### src/rtl/core_pkg.sv
// Shared core types: pipeline bus, memory-op encoding and memory-stage FSM
// states, plus small helpers that classify memory operations.
package core;

  typedef enum logic [3:0] {
    MEM_NOP,
    LB,
    LH,
    LW,
    LBU,
    LHU,
    SB,
    SH,
    SW
  } mem_op_e;

  typedef enum logic [1:0] {
    IDLE,
    REQ,
    WAIT_RESP
  } mem_state_e;

  typedef struct packed {
    logic [31:0] rd_res;
    logic [31:0] rs1_data;
    logic [31:0] rs2_data;
    logic [31:0] imm;
    mem_op_e     mem_op;
    logic [4:0]  rd;
    logic        rf_wr_en;
  } pipeline_bus_t;

  function automatic logic is_mem(input mem_op_e op);
    return op != MEM_NOP;
  endfunction

  function automatic logic is_store(input mem_op_e op);
    return (op == SB) || (op == SH) || (op == SW);
  endfunction

  function automatic logic is_misaligned(input mem_op_e op, input logic [1:0] ea_lo);
    logic mis;
    case (op)
      LH, LHU, SH: mis = ea_lo[0];
      LW, SW:      mis = (ea_lo != 2'b00);
      default:     mis = 1'b0;
    endcase
    return mis;
  endfunction

  // Loads drive the same lane pattern as the matching store width.
  function automatic logic [3:0] access_be(input mem_op_e op, input logic [1:0] ea_lo);
    logic [3:0] be;
    case (op)
      LB, LBU, SB: be = 4'b0001 << ea_lo;
      LH, LHU, SH: be = 4'b0011 << ea_lo;
      default:     be = 4'b1111;
    endcase
    return be;
  endfunction

  function automatic logic [31:0] store_wdata(input mem_op_e op, input logic [31:0] rs2);
    logic [31:0] wd;
    case (op)
      SB:      wd = {4{rs2[7:0]}};
      SH:      wd = {2{rs2[15:0]}};
      default: wd = rs2;
    endcase
    return wd;
  endfunction

endpackage

### src/rtl/mem_stage_load_formatter.sv
// Extracts the addressed byte/half from a loaded word and sign- or
// zero-extends it to 32 bits.
module load_formatter
  import core::*;
(
  input  logic [31:0] rdata_i,
  input  logic [1:0]  ea_lo_i,
  input  mem_op_e     mem_op_i,
  output logic [31:0] data_o
);

  logic [31:0] shifted;

  always_comb begin
    // Bring the addressed lane down to bit 0; word loads are aligned so
    // their shift amount is always zero.
    shifted = rdata_i >> {ea_lo_i, 3'b000};
    case (mem_op_i)
      LB:      data_o = {{24{shifted[7]}}, shifted[7:0]};
      LBU:     data_o = {24'h0, shifted[7:0]};
      LH:      data_o = {{16{shifted[15]}}, shifted[15:0]};
      LHU:     data_o = {16'h0, shifted[15:0]};
      default: data_o = shifted;
    endcase
  end

endmodule

### src/rtl/mem_stage.sv
// Memory-access stage: computes the effective address, runs a
// single-outstanding req/gnt/rvalid data-memory port and registers the bus.
module mem_stage
  import core::*;
(
  input  logic          clk,
  input  logic          rst,
  input  pipeline_bus_t mem_bus_i,
  input  logic          valid_i,
  output logic          stall_o,
  output logic          dmem_req_o,
  output logic          dmem_we_o,
  output logic [31:0]   dmem_addr_o,
  output logic [3:0]    dmem_be_o,
  output logic [31:0]   dmem_wdata_o,
  input  logic          dmem_gnt_i,
  input  logic          dmem_rvalid_i,
  input  logic [31:0]   dmem_rdata_i,
  output pipeline_bus_t mem_bus_o,
  output logic          valid_o,
  output logic          misaligned_o
);

  mem_state_e    state_q, state_d;
  pipeline_bus_t bus_q, bus_d;
  pipeline_bus_t out_bus_q, out_bus_d;
  logic [31:0]   addr_q, addr_d;
  logic [31:0]   wdata_q, wdata_d;
  logic [3:0]    be_q, be_d;
  logic [1:0]    ea_lo_q, ea_lo_d;
  logic          we_q, we_d;
  logic          valid_q, valid_d;
  logic          mis_q, mis_d;

  logic [31:0]   ea;
  logic [31:0]   load_data;

  assign ea = mem_bus_i.rs1_data + mem_bus_i.imm;

  load_formatter u_load_formatter (
    .rdata_i  (dmem_rdata_i),
    .ea_lo_i  (ea_lo_q),
    .mem_op_i (bus_q.mem_op),
    .data_o   (load_data)
  );

  always_comb begin
    // NOTE: every _d starts from its _q (or a pulse default) so no path
    // through the case leaves a signal unassigned and infers a latch.
    state_d   = state_q;
    bus_d     = bus_q;
    out_bus_d = out_bus_q;
    addr_d    = addr_q;
    wdata_d   = wdata_q;
    be_d      = be_q;
    ea_lo_d   = ea_lo_q;
    we_d      = we_q;
    valid_d   = 1'b0;
    mis_d     = 1'b0;

    case (state_q)
      IDLE: begin
        if (valid_i) begin
          if (!is_mem(mem_bus_i.mem_op)) begin
            out_bus_d = mem_bus_i;
            valid_d   = 1'b1;
          end else if (is_misaligned(mem_bus_i.mem_op, ea[1:0])) begin
            out_bus_d          = mem_bus_i;
            out_bus_d.rf_wr_en = 1'b0;
            valid_d            = 1'b1;
            mis_d              = 1'b1;
          end else begin
            bus_d   = mem_bus_i;
            addr_d  = {ea[31:2], 2'b00};
            ea_lo_d = ea[1:0];
            be_d    = access_be(mem_bus_i.mem_op, ea[1:0]);
            wdata_d = store_wdata(mem_bus_i.mem_op, mem_bus_i.rs2_data);
            we_d    = is_store(mem_bus_i.mem_op);
            state_d = REQ;
          end
        end
      end
      REQ: begin
        if (dmem_gnt_i) begin
          if (we_q) begin
            out_bus_d          = bus_q;
            out_bus_d.rf_wr_en = 1'b0;
            valid_d            = 1'b1;
            state_d            = IDLE;
          end else begin
            state_d = WAIT_RESP;
          end
        end
      end
      WAIT_RESP: begin
        if (dmem_rvalid_i) begin
          out_bus_d        = bus_q;
          out_bus_d.rd_res = load_data;
          valid_d          = 1'b1;
          state_d          = IDLE;
        end
      end
      default: state_d = IDLE;
    endcase
  end

  // NOTE: state uses non-blocking assignments so every flop samples the
  // same pre-edge values regardless of statement order.
  always_ff @(posedge clk) begin
    if (rst) begin
      state_q   <= IDLE;
      bus_q     <= '0;
      out_bus_q <= '0;
      addr_q    <= '0;
      wdata_q   <= '0;
      be_q      <= '0;
      ea_lo_q   <= '0;
      we_q      <= 1'b0;
      valid_q   <= 1'b0;
      mis_q     <= 1'b0;
    end else begin
      state_q   <= state_d;
      bus_q     <= bus_d;
      out_bus_q <= out_bus_d;
      addr_q    <= addr_d;
      wdata_q   <= wdata_d;
      be_q      <= be_d;
      ea_lo_q   <= ea_lo_d;
      we_q      <= we_d;
      valid_q   <= valid_d;
      mis_q     <= mis_d;
    end
  end

  assign stall_o      = (state_q != IDLE);
  assign dmem_req_o   = (state_q == REQ);
  assign dmem_we_o    = we_q;
  assign dmem_addr_o  = addr_q;
  assign dmem_be_o    = be_q;
  assign dmem_wdata_o = wdata_q;
  assign mem_bus_o    = out_bus_q;
  assign valid_o      = valid_q;
  assign misaligned_o = mis_q;

endmodule

### config.mk
export PLATFORM = asap7
export DESIGN_NAME = mem_stage
export DESIGN_NICKNAME = d
export VERILOG_FILES = /design/src/rtl/core_pkg.sv /design/src/rtl/mem_stage_load_formatter.sv /design/src/rtl/mem_stage.sv
export SDC_FILE = /design/constraint.sdc
export NUM_CORES = 1
export LEC_CHECK = 0
export BUFFER_PORTS_ARGS = -buffer_cell BUFx2_ASAP7_75t_R
export CAP_MARGIN = 20
export CORE_ASPECT_RATIO = 1.2
export CORE_MARGIN = 3
export CORE_UTILIZATION = 39
export CORNER = BC
export CTS_BUF_LIST = BUFx4_ASAP7_75t_R BUFx8_ASAP7_75t_R
export DETAILED_ROUTE_END_ITERATION = 8
export SYNTH_ARGS = -nofsm -noshare
export SYNTH_HDL_FRONTEND = slang
export SYNTH_SLANG_ARGS = --single-unit
### constraint.sdc
# times in ps, capacitances in fF
create_clock -name clk -period 370 [get_ports clk]
set_input_delay 74 -clock clk [delete_from_list [all_inputs] [get_ports clk]]
set_output_delay 74 -clock clk [all_outputs]
set_load 3 [all_outputs]
Word-level counts from Yosys, hierarchy flattened

Cells that the tools add are included.

Bits in registers: 349
Input port bits: 175
Output and inout bits: 211
Word-level logic and storage cells: 93

Add/sub/neg operators: 1
Equal/unequal tests: 21
Shifts and indexed selects: 3
Multiplexer cells: 28
Bitwise gates (word level): 4
Reductions and logical operators: 14

Operators by type and width:

| cell                                                                   | number |
|---|---|
| 138-bit two-way mux                                                    | 6 |
| 138-bit case mux with 3 select lines                                   | 1 |
| 32-bit case mux with 4 select lines                                    | 1 |
| 32-bit case mux with 2 select lines                                    | 1 |
| 32-bit adder                                                           | 1 |
| 32-bit by 5-bit right shift with 32-bit output                         | 1 |
| 4-bit by 3-bit equality test with 1-bit output (second input constant) | 6 |
| 4-bit by 2-bit equality test with 1-bit output (second input constant) | 3 |
| 2-bit two-way mux                                                      | 6 |
| 1-bit two-way mux                                                      | 9 |
| 4-bit by 1-bit equality test with 1-bit output (second input constant) | 2 |
| 2-bit != test (second input constant)                                  | 4 |
| 4-bit case mux with 2 select lines                                     | 1 |
| 2-bit case mux with 3 select lines                                     | 1 |
| 6-bit AND reduction                                                    | 1 |
| 3-bit OR reduction                                                     | 2 |
| 5-bit AND reduction                                                    | 1 |
| 4-bit equality test (second input constant)                            | 1 |
| 2-bit by 1-bit != test with 1-bit output (second input constant)       | 2 |
| 1-bit NOT                                                              | 4 |
| 4-bit AND reduction                                                    | 1 |
| 2-bit nonzero test                                                     | 2 |
| 4-bit nonzero test                                                     | 1 |
| 4-bit OR reduction                                                     | 1 |
| other kinds (11)                                                       | 12 |

Longest topological paths before layout

Gate-level depths: netlist (run 1).

Depth after elaboration: 10
Depth in mapped cells: 11
Depth with buffers taken out: 9

By module

From an unflattened synthesis (run 1), not the netlist that was laid out.

Cells, all modules: 2341
Area total of the unflattened synthesis: 293.000 µm²

Modules (own cells, without submodules):

| module         | times used | cells each | area an instance (µm²) | seq. area each (µm²) |
|---|---|---|---|---|
| mem_stage      | 1          | 2210       | 280.053                | 99.436 |
| load_formatter | 1          | 131        | 12.947                 | 0.000 |

Worst setup path before layout (run 1)

No wires, ideal clock.

Path type: input -> register
Start point: in mem_bus_i[75] (netlist bit)
End point: reg out_bus_q (netlist bit mem_bus_o[134])
Library setup time: 15.2 ps
Arrival time: 302.7 ps
Data required time: 354.8 ps
Setup slack: 52.1 ps
Stages: 10
Buffers on the path: 3
Cells stage by stage: INVx1 > FAx1 > INVx1 > AOI22x1 > NAND2x2 > AO221x1 > BUFx2 > BUFx3 > BUFx2 > OA211x2

Longest elaborated chain between the ends: 8

Ends and longest elaborated chain:

| element                              | RTL line         | RTL |
|---|---|---|
| start, declared                      | mem_stage.sv:8   | `input pipeline_bus_t mem_bus_i,` |
| 32-bit adder                         | mem_stage.sv:38  | `assign ea = mem_bus_i.rs1_data + mem_bus_i.imm;` |
| named net ea[1]                      | mem_stage.sv:35  | `logic [31:0] ea;` |
| 2-bit nonzero test                   | core_pkg.sv:45   | `LW, SW: mis = (ea_lo != 2'b00);` |
| 1-bit case mux with 2 select lines   | core_pkg.sv:43   | `case (op)` |
| 1-bit two-way mux                    | mem_stage.sv:64  | `if (!is_mem(mem_bus_i.mem_op)) begin` |
| 1-bit two-way mux                    | mem_stage.sv:63  | `if (valid_i) begin` |
| 1-bit two-way mux                    | mem_stage.sv:61  | `case (state_q)` |
| 3-bit != test (no source line)       | n/a              |  |
| 6-bit AND reduction (no source line) | n/a              |  |
| end signal, assigned                 | mem_stage.sv:124 | `out_bus_q <= out_bus_d;` |
| end, declared                        | mem_stage.sv:26  | `pipeline_bus_t out_bus_q, out_bus_d;` |

The timed path passes the listed nets, and every way through them passes these cells. The select of a mux whose other input is x is not followed.
A chain may end at the register's enable or synchronous reset.

Final worst setup path (run 1)

Start point: reg state_q[0]
End point: out dmem_req_o

Longest elaborated chain between the ends: 1

Ends and longest elaborated chain:

| element                                        | RTL line         | RTL |
|---|---|---|
| start, declared                                | mem_stage.sv:24  | `mem_state_e state_q, state_d;` |
| start signal, assigned                         | mem_stage.sv:122 | `state_q <= state_d;` |
| 2-bit by 1-bit equality test with 1-bit output | mem_stage.sv:136 | `assign dmem_req_o = (state_q == REQ);` |
| end, declared                                  | mem_stage.sv:11  | `output logic dmem_req_o,` |

Every way passes these cells.

==> metrics.cfg, run 1 <==
[synthesis]
ys.flop_type=DFFHQNx1
yosys_register_bits=341
yosys-top-cells-area=DFFHQNx1 35%, OA211x2 14%, NAND2x1 9.8%, AOI211x1 7.4%, BUFx2 4.7%
synth_seq_area_share_pct=34.9
yosys-top-cells-count=351 x OA211x2, 341 x DFFHQNx1, 320 x NAND2x1, 266 x INVx1, 185 x BUFx2
synth.top_cell.area_share_pct=34.9
yosys.cell_count.top_type=OA211x2
ys_types=42
ys_async_sr_fraction_pct=0
syn_area_um2=285
avgSynthCellArea_um2=0.128
syn_inst=2216
yosys_warnings=1
yosysTopAreaCell=DFFHQNx1

[setup_path]
critPathRequiredTime_ps=296
critical-path-slowest-cell=INVx1
crit_top_cell=INVx1
slowest_delay_ps=59
path_cells=INVx1, NAND2x1, INVx1, BUFx2
setup.worst_path.end_class=output port
worstPathArrival_ps=254
start_kind=flip-flop
critical_path_peak_fanout=24
critical_path_class=flip-flop to output port

[drt]
via_per_inst=7.93
vias=21700
wire_per_inst_um=3.10
drtPass1Iterations=4
route.layer.m2.wl_um=3100
final_antenna_net_count=0
routed_wl_um=8480
wl_m4_um=1080
m3_length_um=3690
drc=0
drtIter0Drc=513

[global_route]
grt_overflow=0
grt_usage_pct=8.87
grt_pass1_vias=19700
grt_max_degree=64
grt_pass1_wl_um=12100

[clock_tree]
cts.sinks=341
cts_htree_levels=2
cts_tree=done
cts_root_buffer=BUFx8
path_clk_slew_ps=12
clk_latency_ps=67
postCtsSetupBuffers=0
clockBufferDepth=3
hold_buffers=0
cts_buffers=41
cts_resized=0

[die]
dieArea_um2=1090
initial_core_util_pct=39.6
die_y_um=35.6
coreArea_um2=718
row_count=108
die_w_um=30.7
ioPinCount=386

[sta]
final-hold-violation-count=0
finalSetupViolCount=0
period_share_pct=88.7
final_max_slew_viol_count=0
worstMarginPinSlew_ps=261
max_slew_margin_pct=18.6
finalClockSkew_ps=5.74
final.min_clock_period_ps=328
tns_ps=0
rsz0062_at_grt=false
fmax_mhz=3050

[layout]
fin_nets=2668
fin_area_um2=321
area_delta_synth_final_pct=12.6
antenna-diode-count=0
drive_gt1_share_pct=44.1
fin_util_pct=44.6

[placement]
placedInstanceArea_um2=310
place_congestion=0.576
dpl.hpwl_um=6430
io_buffer_count=383

[min_path]
hp-class=input port to flip-flop

[power]
ir_drop_uv=3480
p_leak_nw=194
powerDensity_nw_per_um2=14900

[job]
drv_cap=0

[run_status]
status=complete, no violations

[where the power goes]
part	leakage [nW]	switching, W	internal (W)
logic	130	0.000909	0.000772
registers	55.2	0.000139	0.00174
clock network	8.84	0.000532	0.000688
total	194	0.00158	0.00319
[metal layers]
metal  global-route usage, %  vias up
M4                      4.53      268
M2                      18.9    11900
M3                      16.3     1272
M5                      3.93        8
M6                         0        0
M1                         -     8271
M7                         0        -
[worst max-delay path, delay by kind of cell, from the launching register on]
| kind | cells | cell delay [ps] |
|---|---|---|
| buffers and inverters | 3 | 111 |
| and+or+nand+nor | 1 | 20 |
| DFF | 1 | 49 |
[path summary, 6_finish.rpt]
kind	startpoint	end	slack (ps)	depth (start not counted)
setup / recovery	state_q[0]	dmem_req_o	42	4
setup reg to reg	state_q[0]	mem_bus_o[1]	86	9
hold reg to reg	mem_bus_o[81]	mem_bus_o[81]	40	1
hold / removal	mem_bus_i[118]	bus_q[118]	29	2
[cell families after synthesis]
| kind of cell | after synthesis | share of synthesized area (%) |
|---|---|---|
| compound gates | 758 | 33.4 |
| buf+inv | 477 | 9.76 |
| other cells | 1 | 0.0154 |
| xor+xnor | 69 | 3.89 |
| simple gates | 562 | 17.7 |
| flops | 341 | 34.9 |
| fa+ha+maj | 8 | 0.394 |
[area by class of cell]
| cell class | count | area (µm²) |
|---|---|---|
| clock buffer | 63 | 9.93 |
| clock inverter | 8 | 0.583 |
| fill | 3560 | 397 |
| inverter | 266 | 11.7 |
| multi-input combinational | 1397 | 157 |
| sequential | 341 | 99.4 |
| tap | 216 | 6.30 |
| tie | 2 | 0.0875 |
| timing repair buffer | 443 | 35.1 |
[sequential cells by signal, indices dropped and copies added, names as in the netlist, 2 cells and up]
name and count:
mem_bus_o 138, dmem_addr_o 30, dmem_wdata_o 24, state_q 2, bus_q 138, dmem_be_o 4, ea_lo_q 2
[placed cells by master, fill, tap and decap left out, types with 7 or more instances in the layout]
master,instances
XOR2x2,33
OA21x2,50
DFFHQNx1,341
OA211x2,351
BUFx2,382
AND4x1,10
NAND2x1,320
AND2x2,73
BUFx6f,27
AOI211x1,121
OR2x2,29
AND3x1,43
AO221x1,35
OR4x1,14
AO22x1,20
AOI22x1,12
AO21x1,105
AOI21x1,20
OAI21x1,15
OAI22x1,9
NOR2x1,22
BUFx3,32
BUFx4,16
INVx1,265
OR3x1,36
XNOR2x2,36
BUFx8,48
MAJx2,7
[per-stage QoR]
stage / power [W] / cells / setup slack [ps] / hold slack [ps]
3_5_place_dp: 0.00360 / 2665 / 17.5 / 40.0
3_3_place_gp: 0.00359 / 2665 / 18.8 / 40.3
2_1_floorplan: 0.00321 / 2217 / 52.1 / 39.0
5_1_grt: 0.00492 / 2736 / 26.9 / 22.9
4_1_cts: 0.00480 / 2736 / 34.6 / 23.4
6_report: 0.00477 / 2736 / 41.8 / 29.0
Power figures use the tool's default switching activity.
==> run 2: changes to the inputs <==
==> constraint.sdc (replaced) <==
# times in ps, capacitances in fF
create_clock -name clk -period 300 [get_ports clk]
set_input_delay 60 -clock clk [delete_from_list [all_inputs] [get_ports clk]]
set_output_delay 60 -clock clk [all_outputs]
set_load 3 [all_outputs]
==> run 2 against run 1 <==
Net effect:
- cell area up 1.7%
- non-clock buffer count grew 46
- core utilization grew 0.74 points
- sequential share of layout area is 0.51 points lower
==> metrics.cfg, run 2 (same netlist as run 1, synthesis figures left out) <==
[layout]
area_delta_synth_final_pct=14.5
fillers=3622  ; +1.7%
fin_area_um2=326  ; +1.7%
multi_input_area_um2=157  ; about the same
seq_area_um2=99.4  ; unchanged
drive_gt1_share_pct=45.4  ; +1.2 points
mostFrequentLayoutCell=BUFx2
fin_cells=2786  ; +1.8%
fin_nets=2715  ; +1.8%
mostFrequentLayoutCells=382 x BUFx2, 351 x OA211x2, 341 x DFFHQNx1, 319 x NAND2x1, 262 x INVx1
fin_util_pct=45.4  ; +0.74 points
antenna-diode-count=0  ; unchanged

[drt]
vias=22100  ; +1.9%
final_antenna_net_count=0  ; unchanged
drtIter0Drc=577  ; +12%
drtPass1Iterations=4  ; unchanged
m3_length_um=3840  ; +4.2%
route.layer.m2.wl_um=3050  ; -1.7%
routed_wl_um=8530  ; +0.60%
wire_per_inst_um=3.06  ; -1.2%
drc=0  ; unchanged
wl_m4_um=1090  ; +1.0%
via_per_inst=7.94  ; about the same

[clock_tree]
postCtsSetupBuffers=0  ; unchanged
path_clk_slew_ps=12  ; about the same
cts.sinks=341  ; unchanged
clockBufferDepth=3  ; unchanged
cts_tree=done
cts_root_buffer=BUFx8
clk_latency_ps=65  ; -2 ps
cts_buffers=42  ; +2.4%
cts_htree_levels=2  ; unchanged

[die]
row_count=108  ; unchanged
ioPinCount=386  ; unchanged
die_y_um=35.6  ; unchanged
initial_core_util_pct=39.6  ; unchanged
dieArea_um2=1090  ; unchanged
coreArea_um2=718  ; unchanged
die_w_um=30.7  ; unchanged

[sta]
final-hold-violation-count=0  ; unchanged
final.min_clock_period_ps=276
worst_hold_slack_ps=16.4  ; -12.6 ps
worstMarginPinSlew_ps=124  ; -136 ps
period_share_pct=92.1
rsz0062_at_grt=false
tns_ps=0  ; unchanged
finalSetupViolCount=0  ; unchanged
finalClockSkew_ps=3.76  ; -1.98 ps
final_max_slew_viol_count=0  ; unchanged
max_slew_margin_pct=61.1  ; +43 points
fmax_mhz=3620

[setup_path]
worst-path-buf-inv=3  ; unchanged
critPathTopFamily=buffers and inverters
start_kind=flip-flop
cp-startpoint=state_q[0]
path_cells=INVx1, NAND2x1, INVx2, BUFx2
critical_path_class=flip-flop to output port
setup.worst_path.end_class=output port
critPathRequiredTime_ps=240  ; -56 ps
reg2reg_from=state_q[0]
slowest_delay_ps=53  ; -6 ps
critical_path_peak_fanout=11  ; -54%
critical-path-slowest-cell=DFFHQNx1
worstPathArrival_ps=216  ; -38 ps

[power]
internal_power_w=0.00405  ; +27%
p_comb_share_pct=35.1  ; about the same
power.switching_w=0.00197  ; +25%
switching_share_pct=32.7  ; -0.38 points
power_frac_seq_pct=38.5  ; -0.8 points
p_leak_nw=199  ; +2.6%
p_clk_share_pct=26.4  ; +0.9 points
powerDensity_nw_per_um2=18500  ; +24%
ir_drop_uv=4180  ; +20%

[placement]
placedInstanceArea_um2=314  ; +1.4%
place_congestion=0.588  ; +2.1%
dp.cells=2711  ; +1.7%
dpl.hpwl_um=6580  ; +2.3%
io_buffer_count=383  ; unchanged

[global_route]
grt_pass1_vias=20400  ; +3.6%
grt_max_degree=47  ; -27%
grt_pass1_wl_um=12400  ; +1.7%
grt_usage_pct=8.96  ; +0.084 points
grt_overflow=0  ; unchanged

[job]
drv_cap=0  ; unchanged

[min_path]
min_from=mem_bus_i[119]
hp-class=input port to flip-flop

[run_status]
status=complete, no violations

==> run 2: cell types whose count changed in the layout (fill, tap and decap cells not counted), sizes merged <==
cell,previous run,this run
BUF,506,558
INV,274,272
==> run 2: final timing paths <==
path	end	slack, ps	cells after the start
max	dmem_req_o	24	4
min reg2reg	mem_bus_o[33]	41	1
min	bus_q[119]	16	2
max reg2reg	mem_bus_o[90]	27	7
==> run 2: through the flow <==
| stage | total power, W | setup WS (ps) |
|---|---|---|
| 3_5_place_dp | 0.00449 | -27.2 |
| 4_1_cts | 0.00605 | 6.29 |
| 5_1_grt | 0.00621 | 10.2 |
| 2_1_floorplan | 0.00396 | -1.67 |
| 6_report | 0.00602 | 23.7 |
| 3_3_place_gp | 0.00448 | -22.9 |
==> run 2: area by class of cell <==
| class | instances | area share (%) |
|---|---|---|
| Clock buffer | 69 | 3.37 |
| Tie cell | 2 | 0.0268 |
| Timing Repair Buffer | 489 | 12.1 |
| Sequential cell | 341 | 30.5 |
| Tap cell | 216 | 1.93 |
| Clock inverter | 6 | 0.130 |
| Multi-Input combinational cell | 1397 | 48.3 |
| Inverter | 266 | 3.59 |
==> run 2: worst register-to-register path: stages (launching register included) <==
cell and delay (ps):
DFFHQNx1 53, INVx1 26, NAND2x1 25, AND2x4 39, BUFx3 63, NAND2x1 12, OA211x2 29, AOI211x1 11
==> run 2: routing by layer <==
layer | GRT usage, % | vias up | share of wire (%)
M1 | - | 8368 | -
M3 | 17.2 | 1370 | 45
M7 | 0 | - | 0
M4 | 4.47 | 297 | 13
M6 | 0 | 0 | 0.023
M2 | 18.8 | 12100 | 36
M5 | 3.41 | 8 | 6.4
==> run 2: power by group through the flow <==
stage	logic, W	registers, W	clock network, W
after floorplan	0.00163	0.00234	0
after global placement	0.00211	0.00236	0
after detailed placement	0.00212	0.00237	0
after CTS	0.00213	0.00232	0.00160
after global routing	0.00221	0.00233	0.00167
final	0.00211	0.00232	0.00159
==> run 2: what timing repair did <==
item,in CTS,in global routing
hold endpoints to repair,0,0
hold buffers,0,0
endpoints found under the setup margin,0,1
gates resized for setup,0,1
==> run 3: changes to the inputs <==
--- a/config.mk
+++ b/config.mk
@@ -5,7 +5,7 @@
 export SDC_FILE = /design/constraint.sdc
 export NUM_CORES = 1
 export LEC_CHECK = 0
-export BUFFER_PORTS_ARGS = -buffer_cell BUFx2_ASAP7_75t_R
+export BUFFER_PORTS_ARGS = -buffer_cell BUFx3_ASAP7_75t_R
 export CAP_MARGIN = 20
 export CORE_ASPECT_RATIO = 1.2
 export CORE_MARGIN = 3
==> run 3 against run 2 <==
Net effect:
- final cell count barely moved
- largest cell class unchanged
- non-clock buffer count increased by 4
- total power increased by 0.61%
==> metrics.cfg, run 3 (same netlist as run 1, synthesis figures left out) <==
[layout]
fillers=3561  ; -1.7%
area_delta_synth_final_pct=16.4
fin_area_um2=331  ; +1.7%
fin_cells=2788  ; +0.072%
fin_util_pct=46.1  ; +0.76 points
drive_gt1_share_pct=45.4  ; about the same
seq_area_um2=99.4  ; unchanged
mostFrequentLayoutCell=BUFx3
mostFrequentLayoutCells=451 x BUFx3, 351 x OA211x2, 341 x DFFHQNx1, 319 x NAND2x1, 262 x INVx1
multi_input_area_um2=157  ; unchanged
fin_nets=2720  ; +0.18%
antenna-diode-count=0  ; unchanged

[setup_path]
critical_path_class=flip-flop to output port
cp-startpoint=state_q[0]
worst-path-buf-inv=3  ; unchanged
critical-path-slowest-cell=DFFHQNx1
critical_path_peak_fanout=12  ; +1
critPathTopFamily=buffers and inverters
path_cells=INVx1, NAND2x1, INVx2, BUFx3
critPathRequiredTime_ps=240  ; about the same
worstPathArrival_ps=216  ; about the same
slowest_delay_ps=53  ; about the same
reg2reg_from=state_q[1]
setup.worst_path.end_class=output port
start_kind=flip-flop

[die]
ioPinCount=386  ; unchanged
initial_core_util_pct=39.6  ; unchanged
dieArea_um2=1090  ; unchanged
die_y_um=35.6  ; unchanged
row_count=108  ; unchanged
coreArea_um2=718  ; unchanged
die_w_um=30.7  ; unchanged

[drt]
final_antenna_net_count=0  ; unchanged
drtIter0Drc=485  ; -16%
routed_wl_um=8630  ; +1.2%
drc=0  ; unchanged
wire_per_inst_um=3.10  ; +1.1%
via_per_inst=8.02  ; +1.1%
vias=22400  ; +1.1%
drtPass1Iterations=4  ; unchanged

[sta]
fmax_mhz=3620  ; about the same
final-hold-violation-count=0  ; unchanged
rsz0062_at_grt=false
period_share_pct=92.1  ; about the same
max_slew_margin_pct=55.3  ; -5.8 points
final_max_slew_viol_count=0  ; unchanged
final.min_clock_period_ps=276  ; +0.178 ps
finalClockSkew_ps=4.67  ; +0.910 ps
worstMarginPinSlew_ps=143  ; +18.6 ps
finalSetupViolCount=0  ; unchanged

[clock_tree]
cts_buffers=43  ; +2.4%
cts_root_buffer=BUFx8
postCtsSetupBuffers=0  ; unchanged
cts_tree=done
cts.sinks=341  ; unchanged
clk_latency_ps=65  ; about the same
path_clk_slew_ps=12  ; about the same
clockBufferDepth=3  ; unchanged
cts_htree_levels=2  ; unchanged

[min_path]
min_from=mem_bus_i[3]
hp-class=input port to flip-flop

[placement]
dp.cells=2715  ; +0.15%
placedInstanceArea_um2=321  ; +1.9%
dpl.hpwl_um=6620  ; +0.61%
place_congestion=0.580  ; -1.3%
io_buffer_count=383  ; unchanged

[power]
p_leak_nw=208  ; +4.6%
power_w=0.00606  ; +0.61%
ir_drop_uv=4130  ; -1.3%
powerDensity_nw_per_um2=18300  ; -1.0%

[job]
drv_cap=0  ; unchanged

[global_route]
grt_pass1_wl_um=12400  ; +0.47%
grt_max_degree=47  ; unchanged
grt_pass1_vias=20200  ; -0.71%
grt_overflow=0  ; unchanged
grt_usage_pct=9.02  ; +0.060 points

[run_status]
status=complete, no violations

-- run 3: per-stage QoR --
| step | hold slack [ps] | setup WS [ps] | TNS, ps |
|---|---|---|---|
| after detailed placement | 40.0 | -5.92 | -93.6 |
| after global placement | 40.3 | -2.10 | -18.8 |
| final | 14.2 | 23.6 | 0 |
| after floorplan | 39.0 | -1.67 | -3.53 |
| after CTS | 8.70 | 6.30 | 0 |
| after global routing | 9.50 | 13.0 | 0 |
-- run 3: layout make-up --
| type | instances | share of cell area, % |
|---|---|---|
| Sequential cell | 341 | 30.0 |
| Clock buffer | 62 | 3.01 |
| Tie cell | 2 | 0.0264 |
| Multi-Input combinational cell | 1397 | 47.5 |
| Timing Repair Buffer | 493 | 13.7 |
| Clock inverter | 11 | 0.238 |
| Tap cell | 216 | 1.90 |
| Inverter | 266 | 3.53 |
-- run 3: final timing paths --
path              slack (ps)  cells after the start              to
hold / removal            14                      2        bus_q[3]
setup / recovery          24                      4      dmem_req_o
hold reg to reg           41                      1   mem_bus_o[85]
setup reg to reg          36                      6  mem_bus_o[107]
-- run 3: per-layer routing --
metal / wire (µm) / vias to the layer above / track usage (%) / share of wire, %
M7: 0 / - / 0 / 0
M6: 0 / 0 / 0 / 0
M5: 526 / 8 / 3.35 / 6.1
M4: 1010 / 295 / 4.44 / 12
M3: 3890 / 1287 / 17.2 / 45
M2: 3200 / 12400 / 19.2 / 37
M1: - / 8376 / - / -
-- run 3: where the power goes --
part	internal (W)	switching [W]
logic	0.00107	0.00115
registers	0.00214	0.000177
clock network	0.000859	0.000664
-- run 3: what timing repair did --
action | in CTS | in global routing
setup endpoints to repair | 0 | 1
hold buffers | 0 | 0
resized for setup | 0 | 1
